**src/rtl/seq_divider.sv**
```systemverilog
// rtl/seq_divider.sv - multicycle restoring signed/unsigned divider with start/busy/done handshake
// Optional feature macro: DIV_UNSIGNED_EN (enables the is_unsigned DIVU bypass)
module seq_divider #(
    parameter int WIDTH = 32
) (
    input  logic             clk,
    input  logic             reset,
    input  logic             start,
    input  logic             is_unsigned,
    input  logic [WIDTH-1:0] dividend,
    input  logic [WIDTH-1:0] divisor,
    output logic             busy,
    output logic             done,
    output logic [WIDTH-1:0] quotient,
    output logic [WIDTH-1:0] remainder,
    output logic             div_zero
);

    localparam int CW = $clog2(WIDTH);

    typedef enum logic [1:0] {
        IDLE = 2'd0,
        CALC = 2'd1,
        FIX  = 2'd2,
        ZERO = 2'd3
    } state_t;

    state_t           state_q, state_d;
    logic [CW-1:0]    cnt_q, cnt_d;
    logic [WIDTH-1:0] mag_a_q, mag_a_d;
    logic [WIDTH-1:0] mag_b_q, mag_b_d;
    logic [WIDTH-1:0] rem_q, rem_d;
    logic [WIDTH-1:0] q_acc_q, q_acc_d;
    logic             sign_a_q, sign_a_d;
    logic             sign_b_q, sign_b_d;
    logic             fix_pend_q, fix_pend_d;
    logic             zero_pend_q, zero_pend_d;
    logic             busy_q, busy_d;
    logic             done_q, done_d;
    logic             div_zero_q, div_zero_d;
    logic [WIDTH-1:0] quotient_q, quotient_d;
    logic [WIDTH-1:0] remainder_q, remainder_d;

    logic             signed_op;
    logic             neg_a;
    logic             neg_b;
    logic [WIDTH:0]   rem_shift;
    logic [WIDTH:0]   diff;

`ifdef DIV_UNSIGNED_EN
    assign signed_op = ~is_unsigned;
`else
    logic unused_is_unsigned;
    assign unused_is_unsigned = is_unsigned;
    assign signed_op          = 1'b1;
`endif

    assign neg_a = signed_op & dividend[WIDTH-1];
    assign neg_b = signed_op & divisor[WIDTH-1];

    // Shift in the next dividend bit at full WIDTH+1 precision so the trial subtraction never loses a carry
    assign rem_shift = {rem_q, mag_a_q[cnt_q]};
    assign diff      = rem_shift - {1'b0, mag_b_q};

    // State and datapath registers; synchronous reset clears everything and cancels any pending done
    always_ff @(posedge clk) begin
        if (reset) begin
            state_q     <= IDLE;
            cnt_q       <= '0;
            mag_a_q     <= '0;
            mag_b_q     <= '0;
            rem_q       <= '0;
            q_acc_q     <= '0;
            sign_a_q    <= 1'b0;
            sign_b_q    <= 1'b0;
            fix_pend_q  <= 1'b0;
            zero_pend_q <= 1'b0;
            busy_q      <= 1'b0;
            done_q      <= 1'b0;
            div_zero_q  <= 1'b0;
            quotient_q  <= '0;
            remainder_q <= '0;
        end else begin
            state_q     <= state_d;
            cnt_q       <= cnt_d;
            mag_a_q     <= mag_a_d;
            mag_b_q     <= mag_b_d;
            rem_q       <= rem_d;
            q_acc_q     <= q_acc_d;
            sign_a_q    <= sign_a_d;
            sign_b_q    <= sign_b_d;
            fix_pend_q  <= fix_pend_d;
            zero_pend_q <= zero_pend_d;
            busy_q      <= busy_d;
            done_q      <= done_d;
            div_zero_q  <= div_zero_d;
            quotient_q  <= quotient_d;
            remainder_q <= remainder_d;
        end
    end

    // Next-state logic: start is only honoured in IDLE, a zero divisor short-circuits to ZERO
    always_comb begin
        state_d = state_q;
        case (state_q)
            IDLE: begin
                if (start) begin
                    state_d = (divisor == '0) ? ZERO : CALC;
                end
            end
            CALC: begin
                if (cnt_q == '0) begin
                    state_d = FIX;
                end
            end
            FIX:     state_d = IDLE;
            ZERO:    state_d = IDLE;
            default: state_d = IDLE;
        endcase
    end

    // Datapath and outputs: one quotient bit per CALC cycle, sign fix-up in FIX, results published a cycle later
    always_comb begin
        cnt_d       = cnt_q;
        mag_a_d     = mag_a_q;
        mag_b_d     = mag_b_q;
        rem_d       = rem_q;
        q_acc_d     = q_acc_q;
        sign_a_d    = sign_a_q;
        sign_b_d    = sign_b_q;
        quotient_d  = quotient_q;
        remainder_d = remainder_q;
        div_zero_d  = div_zero_q;

        case (state_q)
            IDLE: begin
                if (start) begin
                    mag_a_d    = neg_a ? -dividend : dividend;
                    mag_b_d    = neg_b ? -divisor : divisor;
                    sign_a_d   = neg_a;
                    sign_b_d   = neg_b;
                    rem_d      = '0;
                    q_acc_d    = '0;
                    cnt_d      = CW'(WIDTH - 1);
                    div_zero_d = 1'b0;
                end
            end
            CALC: begin
                if (!diff[WIDTH]) begin
                    rem_d          = diff[WIDTH-1:0];
                    q_acc_d[cnt_q] = 1'b1;
                end else begin
                    rem_d          = rem_shift[WIDTH-1:0];
                    q_acc_d[cnt_q] = 1'b0;
                end
                if (cnt_q != '0) begin
                    cnt_d = cnt_q - 1'b1;
                end
            end
            FIX: begin
                q_acc_d = (sign_a_q ^ sign_b_q) ? -q_acc_q : q_acc_q;
                rem_d   = sign_a_q ? -rem_q : rem_q;
            end
            ZERO: begin
                q_acc_d = '0;
                rem_d   = '0;
            end
            default: ;
        endcase

        fix_pend_d  = (state_q == FIX);
        zero_pend_d = (state_q == ZERO);
        busy_d      = (state_q != IDLE);
        done_d      = fix_pend_q | zero_pend_q;

        // Completion wins over a same-edge start so the finishing operation's flag is not lost
        if (fix_pend_q | zero_pend_q) begin
            quotient_d  = q_acc_q;
            remainder_d = rem_q;
        end
        if (zero_pend_q) begin
            div_zero_d = 1'b1;
        end
    end

    assign busy      = busy_q;
    assign done      = done_q;
    assign quotient  = quotient_q;
    assign remainder = remainder_q;
    assign div_zero  = div_zero_q;

endmodule

```
**config.mk**
```make
export PLATFORM = ihp-sg13g2
export DESIGN_NAME = seq_divider
export DESIGN_NICKNAME = d
export VERILOG_FILES = /design/src/rtl/seq_divider.sv
export SDC_FILE = /design/constraint.sdc
export NUM_CORES = 1
export LEC_CHECK = 0
export ABC_CLOCK_PERIOD_IN_PS = 3400
export BUFFER_PORTS_ARGS = -buffer_cell sg13g2_buf_2
export CORE_MARGIN = 22
export CORE_UTILIZATION = 46
export CTS_CLUSTER_DIAMETER = 150
export DETAILED_ROUTE_END_ITERATION = 16
export SYNTH_ARGS = -nofsm -noshare
export SYNTH_HDL_FRONTEND = slang
export SYNTH_SLANG_ARGS = --single-unit
```
**constraint.sdc**
```tcl
create_clock -name clk -period 3.4 [get_ports clk]
set_clock_uncertainty 0.2 [all_clocks]
set_input_delay 0.17 -clock clk [delete_from_list [all_inputs] [get_ports clk]]
set_output_delay 0.17 -clock clk [all_outputs]
set_load 0.05 [all_outputs]
```
==> results of run 1 <==
-- state kept, by name, indices dropped and copies added (netlist names) --
| signal | count |
|---|---|
| busy | 1 |
| cnt_q | 5 |
| div_zero | 1 |
| done | 1 |
| fix_pend_q | 1 |
| mag_a_q | 32 |
| mag_b_q | 32 |
| q_acc_q | 32 |
| quotient | 32 |
| rem_q | 32 |
| remainder | 32 |
| sign_a_q | 1 |
| sign_b_q | 1 |
| state_q | 2 |
| zero_pend_q | 1 |
-- metrics by stage --
stage,util,total power [mW]
global route,0.5420,9.148
floorplan,-,6.279
CTS,0.5419,8.688
global placement,0.4963,6.545
detailed placement,0.4963,6.597
finish,0.5420,8.704
-- worst min path at each step --
stage	start	to	slack [ns]	cells past startpoint
5_1_grt	start	cnt_q[4]	0.02	4
2_1_floorplan	zero_pend_q	div_zero	0.07	2
3_3_place_gp	remainder[9]	remainder[9]	0.08	2
4_1_cts	divisor[31]	mag_b_q[28]	0.004	5
3_5_place_dp	quotient[28]	quotient[28]	0.09	2
6_report	divisor[31]	mag_b_q[28]	0.02	5
-- layer usage --
layer	GRT usage	wire (um)	vias up	share of wire
Metal3	0.1657	27940	318	0.50
Metal2	0.1983	26740	6065	0.47
Metal4	0.0006372	1630	7	0.029
Metal1	-	-	7228	-
Metal5	0	49	-	0.00087
-- repair_timing --
item | in CTS | in global routing
endpoints found under the setup margin | 0 | 1
gates resized for setup | 0 | 1
hold buffers | 74 | 0
endpoints found under the hold margin | 69 | 0
-- cells by family after synthesis --
kind of cell / count (synthesis) / share of synthesized area
simple gates: 875 / 0.2785
compound gates: 427 / 0.1591
flops: 206 / 0.3800
xor+xnor: 123 / 0.06723
mux: 40 / 0.02733
buf+inv: 304 / 0.08765
other cells: 1 / 0.0002733
-- Yosys cell counts --
master    instances  area [um2]
a21o_1           17       215.9
a21oi_1         181        1642
a221oi_1         42       609.6
a22oi_1          34       368.9
and2_1           14       127.0
and3_1            5       63.50
and4_1            4       58.06
buf_1           202        1466
buf_2            34       308.4
buf_4            18       261.3
buf_8             1       23.59
dfrbpq_1        206       10090
inv_1            48       261.3
inv_2             1       7.258
mux2_1           40       725.8
nand2_1         254        1843
nand2b_1         70       635.0
nand2b_2          2       29.03
nand3_1          19       172.4
nand3b_1          6       76.20
nand4_1          12       130.6
nor2_1          248        1800
nor2_2            1       10.89
nor2b_1          44       399.2
nor3_1          108       979.8
nor3_2            5       81.65
nor4_1           16       174.2
nor4_2            8       174.2
o21ai_1         153        1388
or2_1            36       326.6
or3_1            11       139.7
or4_1            12       174.2
tiehi             1       7.258
xnor2_1          94        1364
xor2_1           29       420.9
-- where the power goes --
part | total (mW) | internal [mW] | switching [mW]
Clock | 2.02 | 1.30 | 0.723
Combinational | 2.99 | 1.20 | 1.79
Sequential | 3.70 | 3.53 | 0.171
-- worst min-delay path, stage by stage --
cell,delay [ns]
buf_2,0.09
nand2_1,0.05
xnor2_1,0.06
nor2_1,0.08
nor3_1,0.05
-- cell type report --
cell class / count / area (um2)
Fill cell: 3272 / 26180
Multi-Input combinational cell: 1465 / 14140
Sequential cell: 206 / 10090
Timing Repair Buffer: 368 / 3587
Tie cell: 206 / 1495
Clock buffer: 33 / 1388
Inverter: 49 / 268.5
Clock inverter: 1 / 7.258
==> results.sh, run 1 <==
export IMPL_crit_chain="dlygate4sd3_1, buf_2, or4_1, or4_1, nor4_2, nand4_1, nor4_2, nand4_1, or2_1, or3_1, or3_1, nor3_2, a22oi_1, dlygate4sd3_1, nor2_1"
export IMPL_powerDensity_nw_per_um2=281.0
export IMPL_slew_violations=0
export IMPL_reg2reg_to="rem_q[12]"
export IMPL_numCtsBuffers=31
export IMPL_maxCapViolations=0
export IMPL_routabilityCongestion=0.5218
export IMPL_outcome="completed"
export IMPL_clkSlewWorstSetupHoldPaths_ns=0.03
export IMPL_slowest_stage="dlygate4sd3_1"
export IMPL_drt_pass1_iter_count=4
export IMPL_worst_r2r_setup_slack_ns=0.30
export IMPL_die_w_um=284.3
export IMPL_worst_path_max_fanout=5
export IMPL_die_h_um=284.3
export IMPL_place_ws_ns=0.2394
export IMPL_arrival_ns=3.09
export IMPL_fin_setup_tns_ns=0
export IMPL_slew_headroom=0.7700
export IMPL_end_kind="flip-flop"
export IMPL_hpwlAfterDp_um=44320
export IMPL_postRouteAntennaNets=0
export IMPL_taps=0
export IMPL_drive_gt1_frac=0.08033
export IMPL_worstMarginPinSlew_ns=0.5766
export IMPL_grt_overflow_total=0
export IMPL_htreeDepth=2
export IMPL_postSynthAreaPerCell_um2=13.44
export IMPL_slowest_delay_ns=0.41
export IMPL_finalHoldViolations=0
export IMPL_ioPinCount=135
export IMPL_cts_root_buf="buf_8"
export IMPL_path_depth=15
export IMPL_crit_end="mag_a_q[31]"
export IMPL_layout_worst_path_cycle_share=0.9155
export IMPL_vias=13620
export IMPL_drv_fanout=0
export IMPL_fin_nets=2395
export IMPL_placedCellCount=2220
export IMPL_final_cell_count_no_fill=2328
export IMPL_cp_top_family="simple AND/OR/NAND/NOR gates"
export IMPL_layout_common_cells="254 x nand2_1, 248 x nor2_1, 206 x dfrbpq_1, 206 x tiehi, 181 x a21oi_1"
export IMPL_drt_initial_drc_count=723
export IMPL_wire_per_inst_um=24.21
export IMPL_grt_pass1_vias=14020
export IMPL_core_area_um2=57150
export IMPL_drt_wl_total_um=56360
export IMPL_ir_drop_v=0.006137
export IMPL_finalSetupViolCount=0
export IMPL_required_ns=3.38
export IMPL_rows=63
export IMPL_startpoint_type="primary input"
export IMPL_fin_hold_ws_ns=0.02257
export IMPL_setup_ws_ns=0.2874
export IMPL_yosysSeqAreaShare=0.3800
export IMPL_clock_latency_ns=0.31
export IMPL_antenna_found_initial=0
export IMPL_cts_sinks=206
export IMPL_min_path_type="primary input to flip-flop"
export IMPL_grt_first_pass_wirelength_um=89100
export IMPL_fmax_mhz=321.3
export IMPL_vias_per_cell=5.850
export IMPL_syn_cell_area_um2=26560
export IMPL_synthCells=1976
export IMPL_path_buf_inv=3
export IMPL_die_area_um2=80820
export IMPL_start_util=0.4647
export IMPL_cts_buffer_depth=3
export IMPL_post_cts_setup_buffers=0
export IMPL_yosys_warnings=1
export IMPL_rr_startpoint="cnt_q[3]"
export IMPL_drc=0
export IMPL_cts_tree="built"
export IMPL_dpl_cell_area_um2=28370
export IMPL_leakagePower_nw=1789
export IMPL_stdcell_area_um2=30980
export IMPL_rsz0062_at_grt="false"
export IMPL_r2r_cells=15
export IMPL_fin_crit_ns=3.113
export IMPL_layout_area_overhead_vs_synth_pct=16.63
export IMPL_synth_seq_cells=206
export IMPL_critPathKind="primary input to flip-flop"
export IMPL_diodes=0
export IMPL_grt_usage=0.09048
export IMPL_grt_max_degree=9
export IMPL_yosysUniqueCellTypes=35
export IMPL_portBuffers=133
export IMPL_crit_start="dividend[0]"
export IMPL_final_common_cell="nand2_1"
(Power assumes the default switching activity.)
==> run 2, diff against run 1 <==
Settings changed: ABC_CLOCK_PERIOD_IN_PS 3400 to 2800, PLACE_DENSITY set to 0.67.
Clock period 3.4 ns to 2.8 ns, I/O delays scaled along.
==> run 2 against run 1 <==
  * Global-route usage is essentially flat
  * Hold slack lost 0.0087 ns
  * Sequential cell count is the same
  * Combinational power grew 33%
  * Largest cell class unchanged
==> results.sh, run 2 (synthesized netlist as in run 1, its figures left out) <==
export IMPL_fmax_mhz=378.5
export IMPL_maxCapViolations=0
export IMPL_layout_common_cells="253 x nand2_1, 246 x nor2_1, 206 x tiehi, 204 x dfrbpq_1, 186 x buf_1"
export IMPL_rows=63
export IMPL_end_kind="flip-flop"
export IMPL_use_metal2=0.2009
export IMPL_routabilityCongestion=0.5249
export IMPL_arrival_ns=2.63
export IMPL_ir_drop_v=0.02239
export IMPL_clock_latency_ns=0.32
export IMPL_hpwlAfterDp_um=44950
export IMPL_antenna_found_initial=0
export IMPL_outcome="completed"
export IMPL_diodes=0
export IMPL_grt_usage=0.09082
export IMPL_start_util=0.4647
export IMPL_die_w_um=284.3
export IMPL_powerDensity_nw_per_um2=345.5
export IMPL_drv_fanout=0
export IMPL_crit_start="cnt_q[1]"
export IMPL_clkSlewWorstSetupHoldPaths_ns=0.03
export IMPL_layout_area_overhead_vs_synth_pct=18.85
export IMPL_fillers=3291
export IMPL_grt_overflow_total=0
export IMPL_busiest_layer="Metal2"
export IMPL_p_clk_frac=0.226
export IMPL_p_comb_frac=0.364
export IMPL_layout_worst_path_cycle_share=0.9435
export IMPL_fin_crit_ns=2.642
export IMPL_finalHoldViolations=0
export IMPL_netSwitchingPower_mw=3.342
export IMPL_metal4_usage=0.001009
export IMPL_numCtsBuffers=31
export IMPL_drt_pass1_iter_count=4
export IMPL_cts_root_buf="buf_8"
export IMPL_htreeDepth=2
export IMPL_finalSetupViolCount=0
export IMPL_critPathKind="flip-flop to flip-flop"
export IMPL_cts_tree="built"
export IMPL_die_h_um=284.3
export IMPL_postRouteAntennaNets=0
export IMPL_die_area_um2=80820
export IMPL_vias_per_cell=5.795
export IMPL_cts_sinks=206
export IMPL_worstMarginPinSlew_ns=0.3986
export IMPL_p_int_mw=7.562
export IMPL_metal3_usage=0.1645
export IMPL_setup_ws_ns=0.1581
export IMPL_stdcell_area_um2=31570
export IMPL_min_from="dividend[31]"
export IMPL_grt_pass1_vias=14260
export IMPL_ioPinCount=135
export IMPL_portBuffers=133
export IMPL_core_area_um2=57150
export IMPL_place_ws_ns=0.08950
export IMPL_drive_gt1_frac=0.08869
export IMPL_taps=0
export IMPL_wire_per_inst_um=23.85
export IMPL_cts_buffer_depth=3
export IMPL_sw_frac_of_total=0.3065
export IMPL_rr_startpoint="cnt_q[1]"
export IMPL_final_common_cell="nand2_1"
export IMPL_slew_violations=0
export IMPL_fin_setup_tns_ns=0
export IMPL_grt_first_pass_wirelength_um=90030
export IMPL_fin_nets=2446
export IMPL_rsz0062_at_grt="true"
export IMPL_grt_max_degree=9
export IMPL_drt_initial_drc_count=694
export IMPL_startpoint_type="flip-flop"
export IMPL_drt_wl_total_um=56730
export IMPL_slew_headroom=0.8410
export IMPL_power_share_sequential=0.409
export IMPL_worst_path_max_fanout=6
export IMPL_min_path_type="primary input to flip-flop"
export IMPL_vias=13790
export IMPL_drc=0
export IMPL_dpl_cell_area_um2=28750
export IMPL_required_ns=2.79
export IMPL_leakagePower_nw=1753
## run 2: repair_timing
item | CTS | global route
setup endpoints to repair | 0 | 50
endpoints found under the hold margin | 69 | 1
setup buffers | 0 | 7
resized for setup | 0 | 22
hold buffers | 81 | 1
## run 2: layout make-up
type	count	area, um2	area share
repair buffers	419	4150	0.1315
tie cells	206	1495	0.04736
inverters	49	268.5	0.008507
clock buffers	33	1388	0.04397
flip-flops and latches	206	10100	0.3198
clock inverters	1	7.258	0.0002299
multi-input cells	1465	14160	0.4486
## run 2: path summary, 6_finish.rpt
kind,to,slack (ns),cells past startpoint
worst max-delay path,q_acc_q[6],0.16,16
worst min-delay path,mag_a_q[31],0.01,5
worst max register to register,q_acc_q[6],0.16,16
worst min register to register,remainder[15],0.09,2
## run 2: critical path: stages (launching register included)
cell	delay, ns
dfrbpq_2	0.20
buf_4	0.11
mux2_1	0.17
a221oi_1	0.16
a22oi_1	0.14
nor3_1	0.13
buf_2	0.11
or4_1	0.10
a22oi_1	0.07
nand3b_1	0.17
buf_4	0.12
mux2_1	0.18
nand2_2	0.15
buf_4	0.13
mux2_1	0.12
a221oi_1	0.19
nor2_1	0.07
## run 2: routing by layer
layer | wire length, um | up-vias
Metal4 | 1166 | 4
Metal3 | 28010 | 281
Metal2 | 27540 | 6179
Metal5 | 8 | -
Metal1 | - | 7322
## run 2: power groups by stage
stage                     clock network (mW)  logic, mW  registers (mW)
after global routing                    2.59       4.38            4.49
after global placement                     0       3.67            4.49
final                                   2.47       3.97            4.47
after CTS                               2.49       3.83            4.47
after detailed placement                   0       3.74            4.50
after floorplan                            0       3.28            4.35
## run 2: per-stage QoR
stage	hold slack, ns	power (mW)	instances	utilization
finish	0.01387	10.91	2379	0.5523
CTS	0.002896	10.79	2376	0.5506
detailed placement	0.08604	8.241	2261	0.5030
floorplan	0.07123	7.624	2181	-
global placement	0.08214	8.160	2261	0.5030
global route	0.02733	11.47	2379	0.5523
